File: src/rtl/kgp_pkg.sv
// rtl/kgp_pkg.sv - KGP code constants and helpers shared by the prefix tree and the sum resolver
//
// Purpose : single definition of the 2-bit kill/propagate/generate encoding so
//           the prefix-tree generator and the back end agree on it.
// Contents: KGP_* code constants, kgp_to_carry(), kgp_local().

package kgp_pkg;

    localparam logic [1:0] KGP_KILL     = 2'b00;
    localparam logic [1:0] KGP_PROP     = 2'b01;
    localparam logic [1:0] KGP_PROP_ALT = 2'b10;
    localparam logic [1:0] KGP_GEN      = 2'b11;

    // Carry out of a bit group whose prefix status is 'code', given the
    // carry entering the least significant bit of the group. Both
    // propagate encodings pass the incoming carry through.
    function automatic logic kgp_to_carry(input logic [1:0] code, input logic cin);
        logic c;
        case (code)
            KGP_KILL: c = 1'b0;
            KGP_GEN:  c = 1'b1;
            default:  c = cin;
        endcase
        return c;
    endfunction

    // Single-bit status as produced by the leaf cells of the prefix tree:
    // {generate, generate-or-propagate}. Never yields the alternate
    // propagate code, so an incoming 10 at bit 0 is reported as inconsistent.
    function automatic logic [1:0] kgp_local(input logic a_bit, input logic b_bit);
        return {a_bit & b_bit, a_bit | b_bit};
    endfunction

endpackage

File: src/rtl/kgp_carry_decode.sv
// rtl/kgp_carry_decode.sv - combinational decode of prefix KGP codes into per-bit carries
//
// Purpose : turn the prefix status of every group i..0 into the carry entering
//           bit i+1; c[0] is the external carry-in.
// Ports   : kgp [2*WIDTH-1:0] prefix codes, kgp[2i+1:2i] = status of bits i..0
//           cin               carry-in
//           c   [WIDTH:0]     carries, c[WIDTH] is the carry-out

module kgp_carry_decode
    import kgp_pkg::*;
#(
    parameter int WIDTH = 8
) (
    input  logic [2*WIDTH-1:0] kgp,
    input  logic               cin,
    output logic [WIDTH:0]     c
);

    assign c[0] = cin;

    // Every prefix group starts at bit 0, so the carry into the group is
    // always cin and each carry is decoded independently of the others.
    for (genvar i = 0; i < WIDTH; i++) begin : g_carry
        assign c[i+1] = kgp_to_carry(kgp[2*i+1:2*i], cin);
    end

endmodule

File: src/rtl/kgp_sum_resolver.sv
// rtl/kgp_sum_resolver.sv - two-stage back end of the pipelined KGP carry-lookahead adder
//
// Purpose : decode prefix KGP codes into carries, then produce sum, carry-out,
//           signed overflow and a bit-0 consistency flag through a two-entry
//           valid/ready pipeline.
// Ports   : clk, rst_n          clock, synchronous active-low reset
//           in_valid/in_ready  input handshake
//           a, b, cin, kgp     operands, carry-in, prefix codes (2 bits per bit)
//           out_valid/out_ready output handshake
//           sum, cout, ovf     a+b+cin mod 2^WIDTH, carry out, signed overflow
//           kgp_err            kgp[1:0] disagrees with the local code of a[0],b[0]

module kgp_sum_resolver
    import kgp_pkg::*;
#(
    parameter int WIDTH = 8
) (
    input  logic               clk,
    input  logic               rst_n,
    input  logic               in_valid,
    output logic               in_ready,
    input  logic [WIDTH-1:0]   a,
    input  logic [WIDTH-1:0]   b,
    input  logic               cin,
    input  logic [2*WIDTH-1:0] kgp,
    output logic               out_valid,
    input  logic               out_ready,
    output logic [WIDTH-1:0]   sum,
    output logic               cout,
    output logic               ovf,
    output logic               kgp_err
);

    logic [WIDTH:0]   c_dec;

    logic             v1;
    logic [WIDTH-1:0] p1;
    logic [WIDTH:0]   c1;
    logic             err1;

    logic             v2;

    logic             s1_load;
    logic             s2_load;
    logic             s2_clear;

    kgp_carry_decode #(
        .WIDTH (WIDTH)
    ) u_carry_decode (
        .kgp (kgp),
        .cin (cin),
        .c   (c_dec)
    );

    // S1 can take a word whenever it is empty or its word moves on to S2
    // this same cycle, so a full pipeline keeps streaming at one word/cycle.
    assign in_ready = !v1 || !v2 || out_ready;
    assign s1_load  = in_valid && in_ready;
    assign s2_load  = v1 && (!v2 || out_ready);
    assign s2_clear = v2 && out_ready && !v1;

    assign out_valid = v2;

    // Stage 1 valid
    always_ff @(posedge clk) begin
        if (!rst_n) begin
            v1 <= 1'b0;
        end else if (s1_load) begin
            v1 <= 1'b1;
        end else if (s2_load) begin
            v1 <= 1'b0;
        end
    end

    // Stage 1 payload: only meaningful while v1 is set, so no reset needed
    always_ff @(posedge clk) begin
        if (s1_load) begin
            p1   <= a ^ b;
            c1   <= c_dec;
            err1 <= (kgp[1:0] != kgp_local(a[0], b[0]));
        end
    end

    // Stage 2: output registers, cleared on reset and held while stalled
    always_ff @(posedge clk) begin
        if (!rst_n) begin
            v2      <= 1'b0;
            sum     <= '0;
            cout    <= 1'b0;
            ovf     <= 1'b0;
            kgp_err <= 1'b0;
        end else if (s2_load) begin
            v2      <= 1'b1;
            sum     <= p1 ^ c1[WIDTH-1:0];
            cout    <= c1[WIDTH];
            // Signed overflow: carry into the sign bit differs from carry out
            ovf     <= c1[WIDTH] ^ c1[WIDTH-1];
            kgp_err <= err1;
        end else if (s2_clear) begin
            v2      <= 1'b0;
        end
    end

endmodule
File: config.mk
export PLATFORM = ihp-sg13g2
export DESIGN_NAME = kgp_sum_resolver
export DESIGN_NICKNAME = d
export VERILOG_FILES = /design/src/rtl/kgp_pkg.sv /design/src/rtl/kgp_carry_decode.sv /design/src/rtl/kgp_sum_resolver.sv
export SDC_FILE = /design/constraint.sdc
export NUM_CORES = 1
export LEC_CHECK = 0
export BUFFER_PORTS_ARGS = -buffer_cell sg13g2_buf_2
export CAP_MARGIN = 20
export CORE_MARGIN = 24
export CORE_UTILIZATION = 45
export CTS_BUF_LIST = sg13g2_buf_8
export CTS_CLUSTER_SIZE = 7
export DETAILED_ROUTE_END_ITERATION = 16
export PLACE_DENSITY = 0.71
export SLEW_MARGIN = 20
export SYNTH_ARGS = -nofsm -noshare
export SYNTH_HDL_FRONTEND = slang
export SYNTH_HIERARCHICAL = 1
export SYNTH_SLANG_ARGS = --single-unit
File: constraint.sdc
create_clock -name clk -period 2.7 [get_ports clk]
set_input_delay 0.54 -clock clk [delete_from_list [all_inputs] [get_ports clk]]
set_output_delay 0.54 -clock clk [all_outputs]
set_load 0.03 [all_outputs]
==> impl_metrics.tcl, run 1 <==
set metrics [dict create \
    status "completed" \
    track_usage 0.04436 \
    initial_core_util 0.4771 \
    cts.reportedPaths.clkPinSlew_ps 20 \
    swShare 0.1718 \
    fillers 314 \
    cp-end-kind "output pin" \
    area_growth_pct 28.72 \
    start_kind "input pin" \
    tapCellCount 0 \
    synth_area_um2 2874 \
    setup_tns_ps 0 \
    netlist_instances 149 \
    synthDistinctLibCells 23 \
    grt_pass1_wl_um 7682 \
    critPathMaxStageDelay_ps 220 \
    first_pass_iters 4 \
    static-leakage-power_nw 168.0 \
    worst_hold_path_type "reg2reg" \
    synth-seq-area-share 0.5284 \
    synth_seq_cells 31 \
    synth_common_cells "31 x dfrbpq_1, 19 x a21oi_1, 18 x mux2_1, 18 x nor3_1, 17 x xor2_1" \
    finalClockSkew_ps 2.667 \
    hold_viol 0 \
    holdWs_ps 288.9 \
    maxSlewViolCount 0 \
    period_needed_ps 1544 \
    post-route-period-util 0.5717 \
    p_comb_frac 0.112 \
    worstSetupStartpoint "out_ready" \
    worstReg2RegEnd "c1[2]" \
    pin_count 50 \
    ir_drop_v 0.004644 \
    max_clock_freq_mhz 647.8 \
    grt-ovfl-total 0 \
    maxCapViolCount 0 \
    postCtsHoldBufs 0 \
    yosys_warnings 4 \
    final.setup.worst_slack_ps 1156 \
    numClockSinks 31 \
    finalNonFillerCells 238 \
    vias 1156 \
    synthFlopType "dfrbpq_1" \
    rsz0062_at_grt "no" \
    final_net_count 276 \
    drtIter0Drc 40 \
    switching_power_w 0.0002065 \
    grt_max_degree 9 \
    layout-drive-gt1-share 0.2605 \
    placeableCoreArea_um2 6024 \
    die_area_um2 16360 \
    r2r_cells 4 \
    cts_root_buf "buf_8" \
    synth_top_area_cell "dfrbpq_1" \
    final-setup-viol-count 0 \
    r2r_setup_slack_ps 1540 \
    drv_fanout 0 \
    cts_tree "built" \
    synth_top_area_frac 0.5284 \
    yosys-top-cells-area "dfrbpq_1 53%, mux2_1 11%, xor2_1 8.6%" \
    drt-total-wl_um 4996 \
    p_per_area_nw_per_um2 324.9 \
    io_buffer_count 49 \
    synth_most_common_cell "dfrbpq_1" \
    htreeDepth 3 \
    clk_latency_ps 170 \
    die_width_um 127.9 \
    max_slew.worst_pin.slew_ps 220.2 \
    antenna_cells 0 \
    arrival_ps 1000 \
    critPathMaxFanout 5 \
    slew_headroom 0.9122 \
    p_int_w 0.0009953 \
    antenna_found_initial 0 \
    cts_buffers 9 \
    die_height_um 127.9 \
    dp_worst_setup_slack_ps 1149 \
    cts_resized 0 \
    syn_avg_cell_area_um2 19.29 \
    seqPwrFrac 0.582 \
    gp_congestion 0.4955 \
    vias_per_cell 4.857 \
    clk_path_buf_depth 2 \
    cp_cell_sequence "buf_2 -> nand3b_1 -> buf_2" \
    worstSetupPathType "in2out" \
    clkPwrFrac 0.305 \
    avgRoutedWirePerCell_um 20.99 \
    cp-endpoint "in_ready" \
    postRouteAntennaNets 0 \
    cts_setup_buffers 0 \
    dp_hpwl_um 4200 \
    grt_pass1_vias 1288 \
    hold_start "sum[3]" \
    critPathRequiredTime_ps 2160 \
    dp.cells 228 \
    drc_errors 0 \
    cpMaxStageDelayCell "nand3b_1" \
    crit_top_cell "buf_2" \
    rr_startpoint "v1" \
    rows 20 \
]
through the flow:
| step | power [W] | cell area [um^2] | util |
|---|---|---|---|
| final | 0.001202 | 3700 | 0.6142 |
| after global routing | 0.001247 | 3700 | 0.6142 |
| after global placement | 0.0008383 | 3482 | 0.5780 |
| after floorplan | 0.0007944 | 3092 | - |
| after CTS | 0.001213 | 3700 | 0.6142 |
| after detailed placement | 0.0008410 | 3482 | 0.5780 |
power groups by stage:
stage               clock (W)  combinational [W]  sequential, W
global placement            0           0.000133       0.000705
floorplan                   0          0.0000827       0.000712
CTS                  0.000376           0.000136       0.000702
detailed placement          0           0.000135       0.000706
global route         0.000391           0.000151       0.000705
finish               0.000367           0.000135       0.000700
cell type report:
cell class / instances / area, um^2 / area share
Timing Repair Buffer: 57 / 502.6 / 0.1359
Tie cell: 31 / 225.0 / 0.06081
Sequential cell: 31 / 1519 / 0.4105
Clock buffer: 9 / 212.3 / 0.05738
Clock inverter: 1 / 5.443 / 0.001471
Multi-Input combinational cell: 104 / 1208 / 0.3266
Inverter: 5 / 27.22 / 0.007357
critical path, delay by kind of cell:
family        cells  cell delay, ps
simple gates      1             220
buf+inv           2             240
sequential cells by signal, indices dropped and copies added (netlist names):
register	cells
cout	1
kgp_err	1
ovf	1
v1	1
p1	8
err1	1
c1	9
out_valid	1
sum	8
per-layer routing:
metal	vias up	GRT usage	routed length, um
Metal5	-	0	0
Metal4	0	0	18
Metal3	4	0.07871	2363
Metal2	471	0.1010	2613
Metal1	681	-	-
how the worst min path moves through the flow:
stage	endpoint	slack, ps	depth (start not counted)
6_report	sum[3]	290	2
5_1_grt	sum[7]	300	2
4_1_cts	sum[5]	290	2
3_5_place_dp	sum[3]	280	2
3_3_place_gp	ovf	280	2
2_1_floorplan	err1	280	2
layout by cell type, fill, tap and decap left out, drive strengths merged:
master,n
buf,66
dfrbpq,31
tiehi,31
a21oi,20
nor3,18
mux2,18
xor2,17
nor2,16
inv,6
o21ai,3
nor2b,2
and3,2
nand3,2
nand3b,1
nand2b,1
nand2,1
xnor2,1
nor4,1
a221oi,1
logic make-up (layout without fill, tap and decap cells):
family | Yosys count | count (layout) | share of synthesized area
flops | 31 | 31 | 0.5284
simple gates | 44 | 44 | 0.1364
other cells | 1 | 31 | 0.002525
mux | 18 | 18 | 0.1136
buf+inv | 13 | 72 | 0.04861
compound gates | 24 | 24 | 0.07955
xor+xnor | 18 | 18 | 0.09091
No activity file was read; power rests on OpenSTA's default activity.
==> run 2: changes to the inputs <==
clock period = 1.45 ns   (was 2.7 ns; I/O delays follow)
==> run 2 against run 1 <==
- sequential cell count stayed put
- cell count stayed put
- core utilization about the same
- worst setup slack lost 840 ps
- global-route usage about the same
- hold slack got worse by 7.4 ps
- combinational power grew 86%
- non-clock buffer count is the same
- critical path type is now reg2reg
==> impl_metrics.tcl, run 2 (synthesized netlist as in run 1, its figures left out) <==
set metrics [dict create \
    gp_congestion 0.4959 \
    final.setup.worst_slack_ps 311.7 \
    post-route-period-util 0.7850 \
    pin_count 50 \
    worstSetupPathDepth 4 \
    cts_setup_buffers 0 \
    hold-path-endpoint "out_valid" \
    final_cell_mix "50 x buf_2, 31 x dfrbpq_1, 31 x tiehi" \
    first_pass_iters 4 \
    cpMaxStageDelayCell "dfrbpq_1" \
    die_width_um 127.9 \
    htreeDepth 3 \
    final_net_count 276 \
    seqCellArea_um2 1519 \
    r2r_cells 4 \
    metal3_length_um 2309 \
    cts_root_buf "buf_8" \
    area_growth_pct 28.79 \
    grt_pass1_vias 1252 \
    hold_start "rst_n" \
    largest_reg_flops 9 \
    final_core_util 0.6145 \
    track_usage 0.04392 \
    final-setup-viol-count 0 \
    cp_num_buf_inv 1 \
    critPathRequiredTime_ps 1500 \
    drc_errors 0 \
    start_kind "flip-flop" \
    multi_input_area_um2 1208 \
    cp-end-kind "flip-flop" \
    initial_core_util 0.4771 \
    post_dp_cell_area_um2 3484 \
    die_height_um 127.9 \
    dr_wl_metal4_um 38 \
    fillers 314 \
    r2r_setup_slack_ps 310 \
    wl_metal2_um 2580 \
    maxSlewViolCount 0 \
    status "completed" \
    rsz0062_at_grt "no" \
    antenna_cells 0 \
    dp_worst_setup_slack_ps 224.5 \
    holdPathStages 3 \
    regMostFlops "c1" \
    layout-drive-gt1-share 0.2647 \
    critPathMaxStageDelay_ps 250 \
    mostFrequentLayoutCell "buf_2" \
    clk_latency_ps 160 \
    postLayoutCellArea_um2 3701 \
    top_regs "c1: 9 flops, p1: 8 flops, sum: 8 flops" \
    worstSetupPathType "reg2reg" \
    die_area_um2 16360 \
    cts.reportedPaths.clkPinSlew_ps 20 \
    crit_family "simple AND/OR/NAND/NOR gates" \
    placeableCoreArea_um2 6024 \
    clk_path_buf_depth 2 \
    slew_headroom 0.8965 \
    vias 1145 \
    drv_fanout 0 \
    avgRoutedWirePerCell_um 20.71 \
    grt-ovfl-total 0 \
    hold_viol 0 \
    drt-total-wl_um 4929 \
    numClockSinks 31 \
    p_per_area_nw_per_um2 603.5 \
    critPathMaxFanout 8 \
    max_slew.worst_pin.slew_ps 259.6 \
    worst_hold_path_type "in2reg" \
    postRouteAntennaNets 0 \
    rows 20 \
    cts_resized 0 \
    grt_pass1_wl_um 7560 \
    max_clock_freq_mhz 878.5 \
    dp_hpwl_um 4054 \
    arrival_ps 1180 \
    maxCapViolCount 0 \
    finalClockSkew_ps 2.031 \
    setup_tns_ps 0 \
    cts_tree "built" \
    ir_drop_v 0.002849 \
    period_needed_ps 1138 \
    rr_startpoint "v1" \
    io_buffer_count 49 \
    antenna_found_initial 0 \
    grt_max_degree 9 \
    cts_buffers 9 \
    worstReg2RegEnd "p1[4]" \
    vias_per_cell 4.811 \
    postCtsHoldBufs 0 \
    drtIter0Drc 61 \
    static-leakage-power_nw 168.0 \
    tapCellCount 0 \
    cp_cell_sequence "nand3b_1 -> nand2_2 -> buf_1 -> mux2_1" \
]
run 2: area by class of cell:
type                            count  share of cell area
Multi-Input combinational cell    104              0.3265
Inverter                            5            0.007353
Timing Repair Buffer               57              0.1363
Tie cell                           31             0.06078
Sequential cell                    31              0.4103
Clock buffer                        9             0.05735
Clock inverter                      1            0.001471
run 2: worst max path at each step:
stage | startpoint | to | slack (ps)
6_report | v1 | p1[4] | 310
5_1_grt | v1 | c1[2] | 220
4_1_cts | v1 | p1[4] | 310
3_5_place_dp | out_ready | p1[4] | 220
3_3_place_gp | out_ready | p1[4] | 230
2_1_floorplan | out_valid | c1[7] | 260
run 2: through the flow:
step / std cells / hold WS (ps) / total power, W
2_1_floorplan: 179 / 276.2 / 0.001479
6_report: 238 / 281.5 / 0.002234
5_1_grt: 238 / 276.8 / 0.002330
3_3_place_gp: 228 / 281.8 / 0.001562
4_1_cts: 238 / 275.8 / 0.002255
3_5_place_dp: 228 / 284.8 / 0.001565
run 2: tightest hold or removal path, cell delays in order:
cell and delay [ps]:
buf_2 60, o21ai_1 40, inv_1 20
run 2: routing by layer:
metal	part of all wire	track usage	vias up
Metal1	-	-	686
Metal2	0.52	0.1036	451
Metal3	0.47	0.07517	8
Metal4	0.0077	0	0
Metal5	0	0	-
run 2: power by group:
group | total [W] | internal [W] | switching [W]
sequential | 0.00130 | 0.00126 | 0.0000383
combinational | 0.000251 | 0.000133 | 0.000118
clock | 0.000679 | 0.000456 | 0.000224
total | 0.00223 | 0.00185 | 0.000380
==> run 3: changes to the inputs <==
ABC_AREA = 1   (was default)
clock period = 1.1 ns   (was 1.45 ns; I/O delays follow)
==> run 3 against run 2 <==
- synthesized cell count is 20% higher
- wire length is 2.4% higher
- synthesized area is 4.2% higher
- critical path type is now reg2out
==> impl_metrics.tcl, run 3 <==
set metrics [dict create \
    status "completed" \
    grt_pass1_vias 1308 \
    rr_startpoint "out_valid" \
    final-setup-viol-count 0 \
    r2r_setup_slack_ps 220 \
    initial_core_util 0.4882 \
    synth_top_area_cell "dfrbpq_1" \
    rows 20 \
    postRouteAntennaNets 0 \
    critPathMaxFanout 3 \
    cp_cell_sequence "nand3_1 -> buf_1 -> buf_2" \
    worst_hold_path_type "in2reg" \
    max_clock_freq_mhz 1092 \
    netlist_instances 179 \
    drv_fanout 0 \
    vias_per_cell 4.443 \
    pin_count 50 \
    critPathMaxStageDelay_ps 190 \
    crit_family "buffers and inverters" \
    drtIter0Drc 52 \
    critPathRequiredTime_ps 880 \
    final_net_count 311 \
    placeableCoreArea_um2 6133 \
    antenna_cells 0 \
    mostFrequentLayoutCell "buf_2" \
    hold-path-endpoint "kgp_err" \
    period_needed_ps 915.4 \
    clk_path_buf_depth 2 \
    largest_reg_flops 9 \
    tapCellCount 0 \
    hold_start "rst_n" \
    rsz0062_at_grt "no" \
    cts_root_buf "buf_8" \
    start_kind "flip-flop" \
    slew_headroom 0.9353 \
    arrival_ps 700 \
    ir_drop_v 0.006370 \
    clk_latency_ps 160 \
    yosys_warnings 4 \
    maxCapViolCount 0 \
    grt_max_degree 9 \
    synth_common_cells "36 x nand2_1, 31 x dfrbpq_1, 19 x o21ai_1, 15 x inv_1, 15 x nand2_2" \
    cts_tree "built" \
    worstSetupPathType "reg2out" \
    antenna_found_initial 0 \
    setup_tns_ps 0 \
    postCtsHoldBufs 0 \
    avgRoutedWirePerCell_um 18.49 \
    post-route-period-util 0.8322 \
    grt-ovfl-total 0 \
    synthDistinctLibCells 21 \
    holdWs_ps 230.2 \
    cpMaxStageDelayCell "dfrbpq_1" \
    dp_hpwl_um 4170 \
    top_regs "c1: 9 flops, p1: 8 flops, sum: 8 flops" \
    holdPathStages 3 \
    syn_avg_cell_area_um2 16.72 \
    htreeDepth 3 \
    yosys-top-cells-area "dfrbpq_1 51%, nand2_1 8.7%, o21ai_1 5.8%" \
    cts_setup_buffers 0 \
    max_slew.worst_pin.slew_ps 162.2 \
    io_buffer_count 49 \
    p_per_area_nw_per_um2 764.4 \
    layout-drive-gt1-share 0.3223 \
    cp-end-kind "output pin" \
    die_area_um2 16790 \
    synthFlopType "dfrbpq_1" \
    maxSlewViolCount 0 \
    track_usage 0.04325 \
    cts.reportedPaths.clkPinSlew_ps 20 \
    area_growth_pct 27.76 \
    die_width_um 129.6 \
    static-leakage-power_nw 160.8 \
    synth_area_um2 2994 \
    final_cell_mix "50 x buf_2, 36 x nand2_1, 31 x dfrbpq_1, 31 x tiehi, 19 x o21ai_1" \
    regMostFlops "c1" \
    synth_seq_cells 31 \
    cts_buffers 9 \
    drt-total-wl_um 5048 \
    r2r_cells 5 \
    hold_viol 0 \
    synth_top_area_frac 0.5073 \
    cp_num_buf_inv 2 \
    worstReg2RegEnd "p1[2]" \
    synth_most_common_cell "nand2_1" \
    gp_congestion 0.4986 \
    synth-seq-area-share 0.5073 \
    finalClockSkew_ps 2.183 \
    grt_pass1_wl_um 7668 \
    drc_errors 0 \
    die_height_um 129.6 \
    first_pass_iters 4 \
    numClockSinks 31 \
    cts_resized 0 \
    vias 1213 \
]
## run 3: cell types whose count changed in the layout (fill, tap and decap cells not counted), moves of 5 or more
cell     previous run  this run
o21ai_1             3        19
nand2_1             0        36
nand2_2             1        15
xnor2_1             1         8
a21oi_1            19        14
xor2_1             17         9
a21oi_2             1         8
inv_1               6        16
mux2_1             18         0
nor3_1             18         0
## run 3: cells by family (layout without fill, tap and decap cells)
| kind of cell | count (synthesis) | in the layout | synth area share |
|---|---|---|---|
| buf+inv | 25 | 89 | 0.09333 |
| flops | 31 | 31 | 0.5073 |
| other cells | 1 | 31 | 0.002424 |
| simple gates | 64 | 64 | 0.1758 |
| xor+xnor | 17 | 17 | 0.08242 |
| compound gates | 41 | 41 | 0.1388 |
## run 3: routing by layer
layer	routed length, um	track usage	part of all wire
Metal5	0	0	0
Metal2	2823	0.1053	0.56
Metal4	29	0	0.0057
Metal3	2195	0.07151	0.43
## run 3: power by group
group / internal, W / total, W / switching, W
logic: 0.000147 / 0.000319 / 0.000172
clock network: 0.000601 / 0.000903 / 0.000302
registers: 0.00165 / 0.00170 / 0.0000471
total: 0.00240 / 0.00292 / 0.000521
## run 3: area by class of cell
type                       instances  area [um^2]
clock buffer                       9        212.3
clock inverter                     1        5.443
fill                             345         2308
inverter                          18        117.9
multi-input combinational        122         1188
sequential                        31         1519
tie                               31        225.0
timing repair buffer              61        557.0
## run 3: worst max-delay path by stage
stage                          from       end  slack (ps)  depth (start not counted)
after global routing      out_valid  in_ready          90                          3
after CTS                 out_valid  in_ready         160                          3
after detailed placement  out_ready     p1[2]         130                          7
final                     out_valid  in_ready         180                          3
after global placement    out_ready     c1[3]         150                          7
after floorplan           out_valid     p1[0]          50                          6
## run 3: per-stage QoR
| stage | setup WS, ps | std cells | cell area (um^2) | total power (W) | util |
|---|---|---|---|---|---|
| after floorplan | 45.10 | 209 | 3211 | 0.001928 | - |
| after global placement | 148.8 | 263 | 3607 | 0.002028 | 0.5882 |
| after detailed placement | 128.2 | 263 | 3607 | 0.002035 | 0.5882 |
| after CTS | 163.9 | 273 | 3825 | 0.002957 | 0.6237 |
| after global routing | 93.04 | 273 | 3825 | 0.003050 | 0.6237 |
| final | 184.6 | 273 | 3825 | 0.002924 | 0.6237 |
## run 3: worst min-delay path: cells and delay by family
kind	cells	cell delay [ps]
compound gates	2	70
buf+inv	1	70
